[config.mk]
export PLATFORM = asap7
export DESIGN_NAME = delay_timer_flat
export DESIGN_NICKNAME = d
export VERILOG_FILES = /design/src/rtl/delay_timer_if.sv /design/src/rtl/delay_timer.sv /design/src/flat_wrapper.sv
export SDC_FILE = /design/constraint.sdc
export NUM_CORES = 1
export LEC_CHECK = 0
export BUFFER_PORTS_ARGS = -buffer_cell BUFx4_ASAP7_75t_R
export CAP_MARGIN = 20
export CORE_AREA = 1 1 10.3 8.7
export CORNER = TC
export CTS_BUF_LIST = BUFx4_ASAP7_75t_R
export DETAILED_ROUTE_END_ITERATION = 6
export DIE_AREA = 0 0 11.3 9.7
export PLACE_DENSITY = 0.71
export SYNTH_ARGS = -nofsm -noshare
export SYNTH_HDL_FRONTEND = slang
export SYNTH_SLANG_ARGS = --single-unit
[constraint.sdc]
# times in ps, capacitances in fF
create_clock -name clk -period 410 [get_ports clk]
set_clock_uncertainty 20 [all_clocks]
set_input_delay 0 -clock clk [delete_from_list [all_inputs] [get_ports clk]]
set_output_delay 0 -clock clk [all_outputs]
set_load 2 [all_outputs]
[src/rtl/delay_timer_if.sv]
// Handshake bundle between the decoder/program counter and the delay timer.
// Carries unit_sel only when DELAY_TIMER_UNIT_SEL_EN is defined.
interface delay_timer_if #(
  parameter int unsigned VAL_W = 16
);
  logic             delay;
  logic [VAL_W-1:0] delay_value;
  logic             pchalt;
`ifdef DELAY_TIMER_UNIT_SEL_EN
  logic             unit_sel;
`endif
  logic             count_done;
  logic             busy;
  logic [VAL_W-1:0] remaining;

  modport master (
`ifdef DELAY_TIMER_UNIT_SEL_EN
    output unit_sel,
`endif
    output delay, delay_value, pchalt,
    input  count_done, busy, remaining
  );

  modport slave (
`ifdef DELAY_TIMER_UNIT_SEL_EN
    input  unit_sel,
`endif
    input  delay, delay_value, pchalt,
    output count_done, busy, remaining
  );
endinterface

[src/rtl/delay_timer.sv]
// Program-counter delay responder: counts delay_value units of PRESCALE clocks, then pulses count_done.
// Optional DELAY_TIMER_UNIT_SEL_EN adds unit_sel choosing US_PRESCALE clocks per unit.
module delay_timer #(
  parameter int unsigned VAL_W       = 16,
  parameter int unsigned PRESCALE    = 100000,
  parameter int unsigned PRE_W       = 17
`ifdef DELAY_TIMER_UNIT_SEL_EN
  , parameter int unsigned US_PRESCALE = 100
`endif
) (
  input logic         clk,
  input logic         rst,
  delay_timer_if.slave bus
);

  localparam logic [PRE_W-1:0] PRE_LAST = PRE_W'(PRESCALE - 1);
`ifdef DELAY_TIMER_UNIT_SEL_EN
  localparam logic [PRE_W-1:0] US_LAST  = PRE_W'(US_PRESCALE - 1);
`endif

  typedef enum logic [1:0] {IDLE, COUNT, DONE, RECOVER} state_t;

  state_t           state;
  logic [PRE_W-1:0] prescaler;
  logic [VAL_W-1:0] remaining;
  logic             count_done;
  logic             busy;
  logic [PRE_W-1:0] unit_last;

`ifdef DELAY_TIMER_UNIT_SEL_EN
  logic unit_q;
  assign unit_last = unit_q ? US_LAST : PRE_LAST;
`else
  assign unit_last = PRE_LAST;
`endif

  // Single registered FSM; outputs updated alongside the state
  always_ff @(posedge clk) begin
    if (rst) begin
      state      <= IDLE;
      prescaler  <= '0;
      remaining  <= '0;
      count_done <= 1'b0;
      busy       <= 1'b0;
`ifdef DELAY_TIMER_UNIT_SEL_EN
      unit_q     <= 1'b0;
`endif
    end else begin
      case (state)
        IDLE: begin
          if (bus.delay && !bus.pchalt) begin
            remaining <= bus.delay_value;
            prescaler <= '0;
            busy      <= 1'b1;
`ifdef DELAY_TIMER_UNIT_SEL_EN
            unit_q    <= bus.unit_sel;
`endif
            if (bus.delay_value != '0) begin
              state <= COUNT;
            end else begin
              state      <= DONE;
              count_done <= 1'b1;
            end
          end
        end

        COUNT: begin
          if (bus.pchalt) begin
            state <= COUNT;
          end else if (!bus.delay) begin
            // Decoder moved on: abandon the delay silently
            state     <= IDLE;
            remaining <= '0;
            prescaler <= '0;
            busy      <= 1'b0;
          end else if (prescaler == unit_last) begin
            prescaler <= '0;
            if (remaining == VAL_W'(1)) begin
              state      <= DONE;
              remaining  <= '0;
              count_done <= 1'b1;
            end else begin
              remaining <= remaining - VAL_W'(1);
            end
          end else begin
            prescaler <= prescaler + PRE_W'(1);
          end
        end

        DONE: begin
          // Stretch the pulse while the program counter is frozen
          if (!bus.pchalt) begin
            state      <= RECOVER;
            count_done <= 1'b0;
            busy       <= 1'b0;
          end
        end

        RECOVER: state <= IDLE;

        default: state <= IDLE;
      endcase
    end
  end

  assign bus.count_done = count_done;
  assign bus.busy       = busy;
  assign bus.remaining  = remaining;

endmodule

[src/flat_wrapper.sv]
// flat-port wrapper written by rule: the top's interface ports become plain ports
module delay_timer_flat 
#(
  parameter int unsigned VAL_W       = 16,
  parameter int unsigned PRESCALE    = 100000,
  parameter int unsigned PRE_W       = 17

)
  (clk, rst, bus_delay, bus_delay_value, bus_pchalt, bus_count_done, bus_busy, bus_remaining);
  delay_timer_if #(.VAL_W(VAL_W)) bus_i ();
  input logic clk;
  input logic rst;
  input wire logic [$bits(bus_i.delay)-1:0] bus_delay;
  input wire logic [$bits(bus_i.delay_value)-1:0] bus_delay_value;
  input wire logic [$bits(bus_i.pchalt)-1:0] bus_pchalt;
  output wire logic [$bits(bus_i.count_done)-1:0] bus_count_done;
  output wire logic [$bits(bus_i.busy)-1:0] bus_busy;
  output wire logic [$bits(bus_i.remaining)-1:0] bus_remaining;
  assign bus_i.delay = bus_delay;
  assign bus_i.delay_value = bus_delay_value;
  assign bus_i.pchalt = bus_pchalt;
  assign bus_count_done = bus_i.count_done;
  assign bus_busy = bus_i.busy;
  assign bus_remaining = bus_i.remaining;
  delay_timer #(.VAL_W(VAL_W), .PRESCALE(PRESCALE), .PRE_W(PRE_W)) u_core (.clk(clk), .rst(rst), .bus(bus_i));
endmodule
-- Word-level counts from Yosys, hierarchy flattened
Cells that the tools add are included.
Widths: inputs -> output; s select.
- $add $sub $neg: 2
- equality and inequality tests: 16
- muxes and demuxes: 31
- reductions and logical operators: 11
- operators by type and width (cell ; number):
    $mux 16 ; 5
    $mux 17 ; 4
    $pmux 17 s2 ; 1
    $pmux 16 s2 ; 1
    $add 17x1->17 const B ; 1
    $eq 17x17->1 const B ; 1
    $eq 16x1->1 const B ; 1
    $reduce_bool 16->1 ; 1
    $sub 16x1->16 const B ; 1
    $mux 2 ; 7
    $mux 1 ; 10
    $ne 2x2->1 const B ; 5
    $ne 4x3->1 const B ; 2
    $pmux 2 s4 ; 1
    $reduce_and 4->1 ; 2
    $reduce_and 8->1 ; 1
    $ne 2x1->1 const B ; 3
    $pmux 1 s3 ; 2
    $reduce_and 5->1 ; 1
    $eq 2x2->1 const B ; 2
    $ne 3x2->1 const B ; 1
    $reduce_and 3->1 ; 1
    $reduce_bool 3->1 ; 1
    $eq 2x1->1 const B ; 1
    other kinds (4) ; 4
- register bits after elaboration: 37
- input bits: 20
- output and inout bits: 18
- word-level logic and storage cells: 65

-- Logic depth before layout (Yosys ltp)
Gate-level depths: netlist of run 1.
- depth in word-level cells: 6
- depth in mapped cells: 7
- gate-level depth less buffers: 5

-- Worst setup path before layout of run 1
Ideal clock, no wire load.
- path kind: register -> register
- start point: reg u_core.prescaler[0]
- end point: reg u_core.prescaler[13]
- library setup time: 20.1 ps
- arrival time: 267.2 ps
- required time: 369.9 ps
- path slack: 102.6 ps
- stages on the path, launching flop included: 8
- buffers on the path: 2
- period minus slack after synthesis: 307.4 ps
- path through: DFFHQNx1 -> OR5x1 -> BUFx6f -> NOR3x2 -> AOI21x1 -> OA21x2 -> BUFx6f -> AND3x2
- word-level cells in the longest chain between the ends: 5
- elaborated cells between the ends (all ways): 6
- those cells by class: add/sub: 1; eq/ne: 1; mux: 4
- ends and longest elaborated chain (element ; RTL line ; RTL):
    start, declared ; delay_timer.sv:24 ; logic [PRE_W-1:0] prescaler;
    start signal, assigned ; delay_timer.sv:86 ; prescaler <= prescaler + PRE_W'(1);
    $add 17x1->17 / $eq 17x17->1 (equally long branches) ; delay_timer.sv:86, delay_timer.sv:76 ;
    $mux 17 (*) ; delay_timer.sv:76 ; end else if (prescaler == unit_last) begin
    $mux 17 (*) ; delay_timer.sv:70 ; end else if (!bus.delay) begin
    $mux 17 (*) ; delay_timer.sv:68 ; if (bus.pchalt) begin
    $pmux 17 s2 (*) ; delay_timer.sv:49 ; case (state)
Every way passes the cells marked *; elsewhere a longest branch is shown, timed or not. The select of a mux whose other input is x is not followed.
A chain may end at the register's enable or synchronous reset.

-- Worst setup path in the final report of run 1
- start point: reg u_core.prescaler[0]
- end point: reg u_core.remaining[15] (netlist: u_core.bus.remaining[15])
- word-level cells in the longest chain between the ends: 3
- ends and longest elaborated chain (element ; RTL line ; RTL):
    $eq 17x17->1 ; delay_timer.sv:76 ;
    $ne 3x2->1 (no line) ; - ;
    $reduce_and 4->1 (no line) ; - ;
    end signal, assigned ; delay_timer.sv:52 ; remaining <= bus.delay_value;
    end signal, assigned ; delay_timer.sv:83 ; remaining <= remaining - VAL_W'(1);
    end, declared ; delay_timer.sv:25 ; logic [VAL_W-1:0] remaining;
Every way passes these cells.

==> impl_metrics.sql, run 1 <==
INSERT INTO impl_metrics (metric_group, metric, value, unit) VALUES
('setup_path', 'worst-setup-path-type', 'register to register', ''),
('min_path', 'hold_class', 'input port to register', ''),
('place', 'place.detailed.instances', '342', ''),
('power_and_ir_drop', 'report.power.total', '278', 'uW'),
('clocking', 'clk_pin_slew', '23', 'ps'),
('grt', 'track_usage', '8.41', '%'),
('timing', 'fin_tns_setup', '0', 'ps'),
('setup_path', 'critical_path.reg2reg.startpoint', 'u_core.prescaler[0]', ''),
('floorplan', 'chip_width', '11.3', 'um'),
('timing', 'worst_pin_slew', '147', 'ps'),
('timing', 'worst_slew_margin_rel', '54.0', '%'),
('clocking', 'number_of_clock_buffers_inserted_by_tritoncts', '5', ''),
('place', 'place_congestion', '0.544', ''),
('floorplan', 'row_count', '28', ''),
('yosys', 'netlist_instances', '264', ''),
('place', 'detailedPlacementHpwl', '489', 'um'),
('yosys', 'syn-num-nets', '284', ''),
('setup_path', 'crit_required', '435', 'ps'),
('power_and_ir_drop', 'leakagePower', '0.0353', 'uW'),
('detailed_routing', 'wirelength_routed', '728', 'um'),
('setup_path', 'timing.critical_path.to_type', 'register', ''),
('power_and_ir_drop', 'power_per_cell_area', '6910', 'mW/mm^2'),
('finish', 'final_nets', '345', ''),
('grt', 'vias_in_the_first_global_route', '2592', ''),
('status', 'run_status', 'finished clean', ''),
('setup_path', 'timing.critical_path.fanout_max', '16', ''),
('detailed_routing', 'routed_via_count', '2761', ''),
('clocking', 'h_tree_depth', '2', ''),
('finish', 'flow.area_growth_from_synthesis', '21.5', '%'),
('yosys', 'ys_async_rst_share', '0', '%'),
('detailed_routing', 'wl_per_cell', '1.91', 'um'),
('timing', 'max_transition_viols_final', '0', ''),
('detailed_routing', 'postRouteAntennaNets', '0', ''),
('clocking', 'cts_root_buf', 'BUFx4_ASAP7_75t_R', ''),
('timing', 'clock.fmax', '2990', 'MHz'),
('detailed_routing', 'drc_errors', '0', ''),
('grt', 'pin_count_of_the_biggest_net_entering_global_routing', '32', ''),
('flow_run', 'max_cap_viol_count', '0', ''),
('detailed_routing', 'm3_length', '330', 'um'),
('setup_path', 'length_in_cells_of_the_worst_reg_to_reg_path', '7', ''),
('clocking', 'tritoncts_num_sinks', '37', ''),
('clocking', 'insertion_delay', '56', 'ps'),
('timing', 'final_period_minus_worst_setup_slack', '334', 'ps'),
('clocking', 'cts_tree', 'done', ''),
('detailed_routing', 'drt_m2_wl', '297', 'um'),
('floorplan', 'core_area', '69.8', 'sq um'),
('finish', 'layout.core_utilization', '57.7', '%'),
('detailed_routing', 'detail_route.iter0.violations', '100', ''),
('setup_path', 'r2r_end', 'u_core.bus.remaining[15]', ''),
('grt', 'gr-total-overflow', '0', ''),
('yosys', 'avgSynthCellArea', '0.126', 'sq um'),
('yosys', 'number_of_distinct_standard_cells_referenced_by_the_synthesized_netlist', '33', ''),
('clocking', 'postCtsSetupRepairBufs', '0', ''),
('yosys', 'synth_seq_cells', '37', ''),
('yosys', 'yosysWarnings', '1', ''),
('detailed_routing', 'detailed_route_vias_per_instance', '7.23', ''),
('timing', 'rsz0062_at_grt', 'no', ''),
('yosys', 'yosysSeqAreaShare', '32.5', '%'),
('yosys', 'synth_top_flop_cell', 'DFFHQNx1_ASAP7_75t_R', ''),
('setup_path', 'critical_path_arrival', '359', 'ps'),
('finish', 'final.fill_count', '378', ''),
('setup_path', 'setup.worst_path.start', 'u_core.prescaler[0]', ''),
('floorplan', 'initial_core_util', '47.5', '%'),
('clocking', 'post_cts_resized', '0', ''),
('yosys', 'synth_area', '33.2', 'sq um'),
('finish', 'instances_no_fill', '382', ''),
('floorplan', 'top_level_ports', '38', ''),
('timing', 'number_of_hold_violations_in_the_final_report', '0', ''),
('setup_path', 'setup.worst_path.start_class', 'register', ''),
('finish', 'final-seq-area', '10.8', 'sq um'),
('finish', 'antennaDiodeCount', '0', '');
-- worst min path at each step --
stage | depth (start not counted) | start | end
after global routing | 4 | bus_delay_value[0] | u_core.bus.remaining[0]
final | 4 | bus_delay_value[0] | u_core.bus.remaining[0]
after floorplan | 2 | bus_delay_value[15] | u_core.bus.remaining[15]
after detailed placement | 2 | rst | u_core.bus.remaining[15]
after global placement | 2 | rst | u_core.bus.remaining[15]
after CTS | 4 | bus_delay_value[0] | u_core.bus.remaining[0]
-- power by group --
group / switching, uW / internal (uW) / total (uW)
logic: 47.1 / 45.6 / 92.7
clock network: 37.3 / 24.5 / 61.8
registers: 8.44 / 116 / 124
-- sequential cells by signal, indices dropped and copies added, names as in the netlist --
name,count
u_core.bus.busy,1
u_core.bus.remaining,16
u_core.prescaler,17
u_core.state,2
u_core.bus.count_done,1
-- cell type report --
class	count	area share [%]
Multi-Input combinational cell	184	49.0
Sequential cell	37	26.8
Timing Repair Buffer	71	15.6
Tap cell	56	4.05
Inverter	26	2.86
Clock buffer	5	1.27
Clock inverter	3	0.506
-- worst max-delay path, cell delays in order, from the launching register on --
cell,delay (ps)
DFFHQNx1_ASAP7_75t_R,76
OR5x1_ASAP7_75t_R,76
NOR3x2_ASAP7_75t_R,23
AOI21x1_ASAP7_75t_R,20
BUFx3_ASAP7_75t_R,37
OA21x2_ASAP7_75t_R,31
AOI211x1_ASAP7_75t_R,14
BUFx2_ASAP7_75t_R,23
-- cell usage in the layout (no fill, tap or decap), types with 2 or more instances in the layout --
cell type,netlist,layout
BUFx4_ASAP7_75t_R,0,42
DFFHQNx1_ASAP7_75t_R,37,37
BUFx2_ASAP7_75t_R,12,32
INVx1_ASAP7_75t_R,25,25
OR3x1_ASAP7_75t_R,24,24
AO32x1_ASAP7_75t_R,24,24
NOR2x1_ASAP7_75t_R,18,18
AND2x2_ASAP7_75t_R,17,17
AND3x1_ASAP7_75t_R,12,12
NAND2x1_ASAP7_75t_R,9,9
AOI21x1_ASAP7_75t_R,9,9
OR4x1_ASAP7_75t_R,9,9
AND4x1_ASAP7_75t_R,7,7
OR5x1_ASAP7_75t_R,7,7
XOR2x2_ASAP7_75t_R,6,6
OAI21x1_ASAP7_75t_R,6,6
OA21x2_ASAP7_75t_R,5,5
AO22x1_ASAP7_75t_R,4,4
AO21x1_ASAP7_75t_R,4,4
AND5x1_ASAP7_75t_R,4,4
INVx2_ASAP7_75t_R,1,3
OR2x2_ASAP7_75t_R,3,3
OA211x2_ASAP7_75t_R,3,3
AO211x2_ASAP7_75t_R,2,2
AND3x4_ASAP7_75t_R,2,2
AND3x2_ASAP7_75t_R,2,2
AOI211x1_ASAP7_75t_R,2,2
BUFx3_ASAP7_75t_R,2,2
-- kinds of logic after synthesis --
logic type	share of synthesized area, %
buffers and inverters	7.96
flip-flops	32.5
AO/OA/AOI/OAI	22.3
AND/OR/NAND/NOR	33.8
XOR/XNOR	3.38
-- repair_timing --
item,in CTS,in global routing
endpoints found under the hold margin,20,0
setup endpoints to repair,0,0
hold buffers,32,0
-- stage by stage --
step / cell area, sq um / setup slack (ps)
2_1_floorplan: 33.2 / 103
3_3_place_gp: 37.3 / 86.8
3_5_place_dp: 37.3 / 81.8
4_1_cts: 40.3 / 79.0
5_1_grt: 40.3 / 68.6
6_report: 40.3 / 75.8
-- cell usage after synthesis (all sizes together), types with 6 or more instances --
library cell,count,share of area [%]
AND2,17,4.5
AND4,7,2.2
OR5,7,2.5
OAI21,6,2.1
NAND2,9,2.4
AND3,16,5.0
OR4,9,2.8
XOR2,6,2.9
INV,26,3.5
AO32,24,8.4
DFFHQN,37,33
BUF,17,4.5
NOR2,19,5.2
AOI21,9,3.2
OR3,24,6.3
-- per-layer routing --
layer	global-route usage [%]	vias to the layer above	part of all wire, %
M3	15.1	201	45
M5	2.33	0	2.9
M2	21.1	1435	41
M4	2.81	28	11
M6	0	0	0
M7	0	-	0
M1	-	1097	-
(Power assumes the default switching activity.)
==> run 2, diff against run 1 <==
clock period = 313 ps   (was 410 ps; I/O delays follow)
==> impl_metrics.sql, run 2 (synthesized netlist as in run 1, its figures left out) <==
INSERT INTO impl_metrics (metric_group, metric, value, unit) VALUES
('setup_path', 'timing.critical_path.fanout_max', '17', ''),
('timing', 'final_min_period_over_clock_period', '97.1', '%'),
('power_and_ir_drop', 'report.power.total', '373', 'uW'),
('power_and_ir_drop', 'leakagePower', '0.0381', 'uW'),
('setup_path', 'setup.worst_path.start', 'u_core.prescaler[11]', ''),
('detailed_routing', 'detailed_route_vias_per_instance', '7.27', ''),
('place', 'detailedPlacementHpwl', '529', 'um'),
('timing', 'max_transition_viols_final', '0', ''),
('setup_path', 'critical_path_arrival', '329', 'ps'),
('clocking', 'tritoncts_num_sinks', '37', ''),
('timing', 'clock.fmax', '3290', 'MHz'),
('grt', 'gr-total-overflow', '0', ''),
('detailed_routing', 'drc_errors', '0', ''),
('min_path', 'hold_class', 'input port to register', ''),
('finish', 'final_common_cell', 'BUFx4_ASAP7_75t_R', ''),
('clocking', 'number_of_clock_buffers_inserted_by_tritoncts', '5', ''),
('floorplan', 'core_area', '69.8', 'sq um'),
('clocking', 'h_tree_depth', '2', ''),
('detailed_routing', 'wl_per_cell', '1.84', 'um'),
('timing', 'number_of_hold_violations_in_the_final_report', '0', ''),
('detailed_routing', 'postRouteAntennaNets', '0', ''),
('finish', 'mostFrequentLayoutCells', 'BUFx4_ASAP7_75t_R (42), DFFHQNx1_ASAP7_75t_R (37), BUFx2_ASAP7_75t_R (32), INVx1_ASAP7_75t_R (25)', ''),
('clocking', 'clk_pin_slew', '24', 'ps'),
('floorplan', 'row_count', '28', ''),
('grt', 'vias_in_the_first_global_route', '2684', ''),
('detailed_routing', 'detail_route.iter0.violations', '81', ''),
('finish', 'final_nets', '361', ''),
('floorplan', 'die-height', '9.70', 'um'),
('setup_path', 'r2r_end', 'u_core.bus.remaining[0]', ''),
('timing', 'setup_viol_count_final', '0', ''),
('floorplan', 'top_level_ports', '38', ''),
('setup_path', 'length_in_cells_of_the_worst_reg_to_reg_path', '6', ''),
('finish', 'largest_register', 'u_core.prescaler', ''),
('clocking', 'largest_buffer_count_on_any_clock_path', '2', ''),
('timing', 'rsz0062_at_grt', 'no', ''),
('grt', 'track_usage', '8.43', '%'),
('place', 'placement.cell_area', '38.7', 'sq um'),
('place', 'place_congestion', '0.575', ''),
('clocking', 'cts_root_buf', 'BUFx4_ASAP7_75t_R', ''),
('timing', 'final.hold.worst_slack', '2.04', 'ps'),
('min_path', 'hold_start', 'rst', ''),
('finish', 'stdcell_area', '41.7', 'sq um'),
('clocking', 'cts_tree', 'done', ''),
('timing', 'fin_tns_setup', '0', 'ps'),
('finish', 'antennaDiodeCount', '0', ''),
('clocking', 'insertion_delay', '56', 'ps'),
('finish', 'top_regs', 'u_core.prescaler: 17 flops, u_core.bus.remaining: 16 flops, u_core.state: 2 flops', ''),
('floorplan', 'chip_width', '11.3', 'um'),
('setup_path', 'r2r_setup_slack', '9', 'ps'),
('finish', 'flow.area_growth_from_synthesis', '25.8', '%'),
('grt', 'grt_first_pass_wirelength', '1210', 'um'),
('setup_path', 'setup.worst_path.start_class', 'register', ''),
('setup_path', 'critical_path.reg2reg.startpoint', 'u_core.prescaler[11]', ''),
('setup_path', 'crit_required', '338', 'ps'),
('place', 'numPortBuffers', '37', ''),
('floorplan', 'initial_core_util', '47.5', '%'),
('detailed_routing', 'routed_via_count', '2892', ''),
('timing', 'worst_pin_slew', '80.1', 'ps'),
('power_and_ir_drop', 'power_per_cell_area', '8940', 'mW/mm^2'),
('timing', 'final_period_minus_worst_setup_slack', '304', 'ps'),
('status', 'run_status', 'finished clean', ''),
('detailed_routing', 'wirelength_routed', '733', 'um'),
('timing', 'worst_slew_margin_rel', '75.0', '%'),
('setup_path', 'worst-setup-path-type', 'register to register', ''),
('grt', 'pin_count_of_the_biggest_net_entering_global_routing', '22', ''),
('finish', 'layout.core_utilization', '59.8', '%'),
('finish', 'largest_reg_flops', '17', ''),
('flow_run', 'max_cap_viol_count', '0', ''),
('finish', 'share_of_layout_cells_above_drive_strength_1', '40.6', '%'),
('setup_path', 'crit_path_end', 'u_core.bus.remaining[0]', ''),
('power_and_ir_drop', 'max-vdd-ir-drop', '0.00222', 'V'),
('floorplan', 'floorplan.die_area', '110', 'sq um'),
('setup_path', 'timing.critical_path.to_type', 'register', ''),
('detailed_routing', 'drt_pass1_iterations', '4', '');
-- run 2: cell types whose count changed in the layout (fill, tap and decap cells not counted), sizes merged --
cell	before	now
BUF	76	92
-- run 2: worst min path at each step --
stage	end	slack, ps	cells after the start
after detailed placement	u_core.bus.remaining[15]	20	2
after global routing	u_core.prescaler[6]	3	4
after CTS	u_core.bus.remaining[3]	0.8	5
final	u_core.bus.remaining[15]	2	4
after floorplan	u_core.bus.remaining[15]	-7	2
after global placement	u_core.bus.remaining[15]	18	2
-- run 2: worst max-delay path, cell delays in order (launching register included) --
cell                  delay, ps
DFFHQNx1_ASAP7_75t_R         68
AND4x1_ASAP7_75t_R           35
AND4x1_ASAP7_75t_R           40
AOI21x1_ASAP7_75t_R          17
BUFx3_ASAP7_75t_R            36
NOR2x2_ASAP7_75t_R           37
OA211x2_ASAP7_75t_R          37
-- run 2: metal layers --
metal	wire length [um]	share of wire [%]	up-vias	track usage (%)
M2	293	40	1516	20.2
M5	23	3.1	0	2.45
M3	337	46	217	15.8
M7	0	0	-	0
M6	0	0	0	0
M1	-	-	1129	-
M4	78	11	30	2.81
-- run 2: area by class of cell --
cell class	count	area, sq um
clock buffers	5	0.510
fillers	361	28.1
multi-input cells	184	19.7
flip-flops and latches	37	10.8
clock inverters	3	0.219
repair buffers	87	7.68
well taps	56	1.63
inverters	26	1.15
-- run 2: where the power goes --
group | total, uW | leakage (uW) | switching [uW] | internal [uW]
Combinational | 130 | 0.0291 | 66.0 | 64.0
Clock | 83.7 | 0.000827 | 51.1 | 32.6
Sequential | 159 | 0.00818 | 7.96 | 151
-- run 2: timing repair --
action	CTS	global route
setup buffers	0	0
resized for setup	0	0
hold buffers	32	0
hold endpoints to repair	20	0
setup endpoints to repair	0	1
-- run 2: stage by stage --
stage / cells / setup slack, ps
2_1_floorplan: 264 / 5.63
3_3_place_gp: 358 / 10.8
3_5_place_dp: 358 / 8.31
4_1_cts: 398 / 8.87
5_1_grt: 398 / 0.357
6_report: 398 / 8.96
==> run 3, diff against run 2 <==
REMOVE_ABC_BUFFERS = 1   (was not set)
==> impl_metrics.sql, run 3 (synthesized netlist as in run 1, its figures left out) <==
INSERT INTO impl_metrics (metric_group, metric, value, unit) VALUES
('power_and_ir_drop', 'internal_power', '250', 'uW'),
('setup_path', 'critical_path.n_buffers_inverters', '1', ''),
('power_and_ir_drop', 'p_sw_share', '33.7', '%'),
('floorplan', 'die-height', '9.70', 'um'),
('finish', 'final_common_cell', 'BUFx4_ASAP7_75t_R', ''),
('setup_path', 'crit_path_end', 'u_core.bus.remaining[0]', ''),
('clocking', 'h_tree_depth', '2', ''),
('power_and_ir_drop', 'leakagePower', '0.0384', 'uW'),
('timing', 'clock.fmax', '3340', 'MHz'),
('finish', 'stdcell_area', '42.2', 'sq um'),
('timing', 'rsz0062_at_grt', 'no', ''),
('finish', 'antennaDiodeCount', '0', ''),
('place', 'place_congestion', '0.589', ''),
('setup_path', 'r2r_end', 'u_core.bus.remaining[0]', ''),
('grt', 'gr-total-overflow', '0', ''),
('clocking', 'cts_root_buf', 'BUFx4_ASAP7_75t_R', ''),
('setup_path', 'setup.worst_path.start_class', 'register', ''),
('clocking', 'number_of_clock_buffers_inserted_by_tritoncts', '5', ''),
('timing', 'final_period_minus_worst_setup_slack', '299', 'ps'),
('power_and_ir_drop', 'max-vdd-ir-drop', '0.00275', 'V'),
('timing', 'worst_pin_slew', '123', 'ps'),
('detailed_routing', 'detailed_route_vias_per_instance', '7.21', ''),
('floorplan', 'chip_width', '11.3', 'um'),
('clocking', 'postCtsSetupRepairBufs', '0', ''),
('detailed_routing', 'postRouteAntennaNets', '0', ''),
('floorplan', 'initial_core_util', '47.5', '%'),
('status', 'run_status', 'finished clean', ''),
('floorplan', 'top_level_ports', '38', ''),
('setup_path', 'crit_required', '347', 'ps'),
('setup_path', 'setup.worst_path.start', 'u_core.prescaler[4]', ''),
('finish', 'top_regs', 'u_core.prescaler: 17 flops, u_core.bus.remaining: 16 flops, u_core.state: 2 flops', ''),
('place', 'detailedPlacementHpwl', '494', 'um'),
('setup_path', 'critical_path.reg2reg.startpoint', 'u_core.prescaler[4]', ''),
('timing', 'layout_setup_ws', '13.6', 'ps'),
('clocking', 'tritoncts_num_sinks', '37', ''),
('power_and_ir_drop', 'clkPwrFrac', '22.4', '%'),
('setup_path', 'critPathMaxStageDelay', '76', 'ps'),
('setup_path', 'critical_path_arrival', '333', 'ps'),
('detailed_routing', 'detail_route.iter0.violations', '87', ''),
('floorplan', 'core_area', '69.8', 'sq um'),
('finish', 'largest_register', 'u_core.prescaler', ''),
('power_and_ir_drop', 'report.power.total', '376', 'uW'),
('power_and_ir_drop', 'sequentialPowerShare', '42.2', '%'),
('timing', 'final_min_period_over_clock_period', '95.6', '%'),
('power_and_ir_drop', 'power.share.combinational', '35.4', '%'),
('floorplan', 'row_count', '28', ''),
('grt', 'vias_in_the_first_global_route', '2705', ''),
('grt', 'grt_first_pass_wirelength', '1210', 'um'),
('finish', 'largest_reg_flops', '17', ''),
('setup_path', 'r2r_setup_slack', '14', 'ps'),
('timing', 'worst_slew_margin_rel', '61.7', '%'),
('detailed_routing', 'drc_errors', '0', ''),
('timing', 'final.hold.worst_slack', '1.25', 'ps'),
('floorplan', 'floorplan.die_area', '110', 'sq um'),
('setup_path', 'length_in_cells_of_the_worst_reg_to_reg_path', '6', ''),
('place', 'numPortBuffers', '37', ''),
('setup_path', 'timing.critical_path.to_type', 'register', ''),
('detailed_routing', 'drt_pass1_iterations', '4', ''),
('setup_path', 'crit_family', 'simple AND/OR/NAND/NOR gates', ''),
('min_path', 'hold-path-cell-count', '4', ''),
('finish', 'layout.core_utilization', '60.4', '%'),
('place', 'placement.cell_area', '38.7', 'sq um'),
('finish', 'share_of_layout_cells_above_drive_strength_1', '41.8', '%'),
('grt', 'pin_count_of_the_biggest_net_entering_global_routing', '22', ''),
('flow_run', 'max_cap_viol_count', '0', ''),
('power_and_ir_drop', 'power_per_cell_area', '8920', 'mW/mm^2'),
('setup_path', 'slowest_cell_on_the_critical_path', 'OR5x2_ASAP7_75t_R', ''),
('power_and_ir_drop', 'power.switching', '127', 'uW'),
('detailed_routing', 'wl_per_cell', '1.83', 'um'),
('timing', 'max_transition_viols_final', '0', ''),
('setup_path', 'number_of_stages_on_the_worst_setup_path', '6', ''),
('timing', 'number_of_hold_violations_in_the_final_report', '0', ''),
('clocking', 'clk_pin_slew', '25', 'ps'),
('clocking', 'insertion_delay', '57', 'ps'),
('clocking', 'largest_buffer_count_on_any_clock_path', '2', ''),
('finish', 'final_nets', '366', ''),
('place', 'dp_worst_setup_slack', '-1.49', 'ps'),
('setup_path', 'timing.critical_path.fanout_max', '10', ''),
('setup_path', 'crit_path_cell_trace', 'OR5x2 -> NOR3x2 -> AOI21x1 -> BUFx3 -> OR3x1 -> OA211x2', ''),
('timing', 'setup_viol_count_final', '0', ''),
('finish', 'mostFrequentLayoutCells', 'BUFx4_ASAP7_75t_R (42), DFFHQNx1_ASAP7_75t_R (37), BUFx2_ASAP7_75t_R (36), INVx1_ASAP7_75t_R (25)', ''),
('grt', 'track_usage', '8.43', '%'),
('finish', 'flow.area_growth_from_synthesis', '27.2', '%'),
('min_path', 'hold_class', 'input port to register', ''),
('detailed_routing', 'routed_via_count', '2905', ''),
('detailed_routing', 'wirelength_routed', '738', 'um'),
('setup_path', 'worst-setup-path-type', 'register to register', ''),
('clocking', 'cts_tree', 'done', '');
-- run 3: layout make-up --
class,instances,area (sq um)
fill,360,27.6
multi-input combinational,185,19.9
sequential,37,10.8
timing repair buffer,91,7.98
tap,56,1.63
inverter,26,1.15
clock buffer,5,0.510
clock inverter,3,0.219
-- run 3: metal layers --
layer  wire length, um  vias to the layer above  GRT usage (%)  share of wire [%]
M4                  89                       41           3.37                 12
M5                  36                        0           3.54                4.9
M1                   -                     1140              -                  -
M2                 285                     1502           19.7                 39
M7                   0                        -              0                  0
M6                   0                        0              0                  0
M3                 327                      222           15.0                 44
-- run 3: metrics by stage --
step	setup TNS [ps]	instances
2_1_floorplan	-1984	247
3_3_place_gp	0	358
3_5_place_dp	-1.49	358
4_1_cts	0	402
5_1_grt	0	403
6_report	0	403
-- run 3: how the worst min path moves through the flow --
stage                  startpoint  slack [ps]                       end
5_1_grt        bus_delay_value[2]           1   u_core.bus.remaining[2]
4_1_cts        bus_delay_value[0]         0.3   u_core.bus.remaining[0]
3_5_place_dp                  rst          18  u_core.bus.remaining[15]
6_report       bus_delay_value[0]           1   u_core.bus.remaining[0]
3_3_place_gp                  rst          18  u_core.bus.remaining[15]
2_1_floorplan                 rst         -24  u_core.bus.remaining[15]
-- run 3: repair_timing --
item | 4_1_cts | 5_1_grt
hold buffers | 36 | 0
setup endpoints to repair | 0 | 15
endpoints found under the hold margin | 20 | 0
resized for setup | 0 | 2
-- run 3: power groups by stage --
stage | clock (uW) | combinational (uW) | sequential, uW
after floorplan | 0 | 83.2 | 166
after global placement | 0 | 122 | 165
after detailed placement | 0 | 122 | 165
after CTS | 84.3 | 130 | 159
after global routing | 88.1 | 138 | 159
final | 84.3 | 133 | 159
-- run 3: tightest hold or removal path, delay by kind of cell --
family,cells,cell delay (ps)
buffers and inverters,1,20
AO/OA/AOI/OAI,2,42
AND/OR/NAND/NOR,1,15
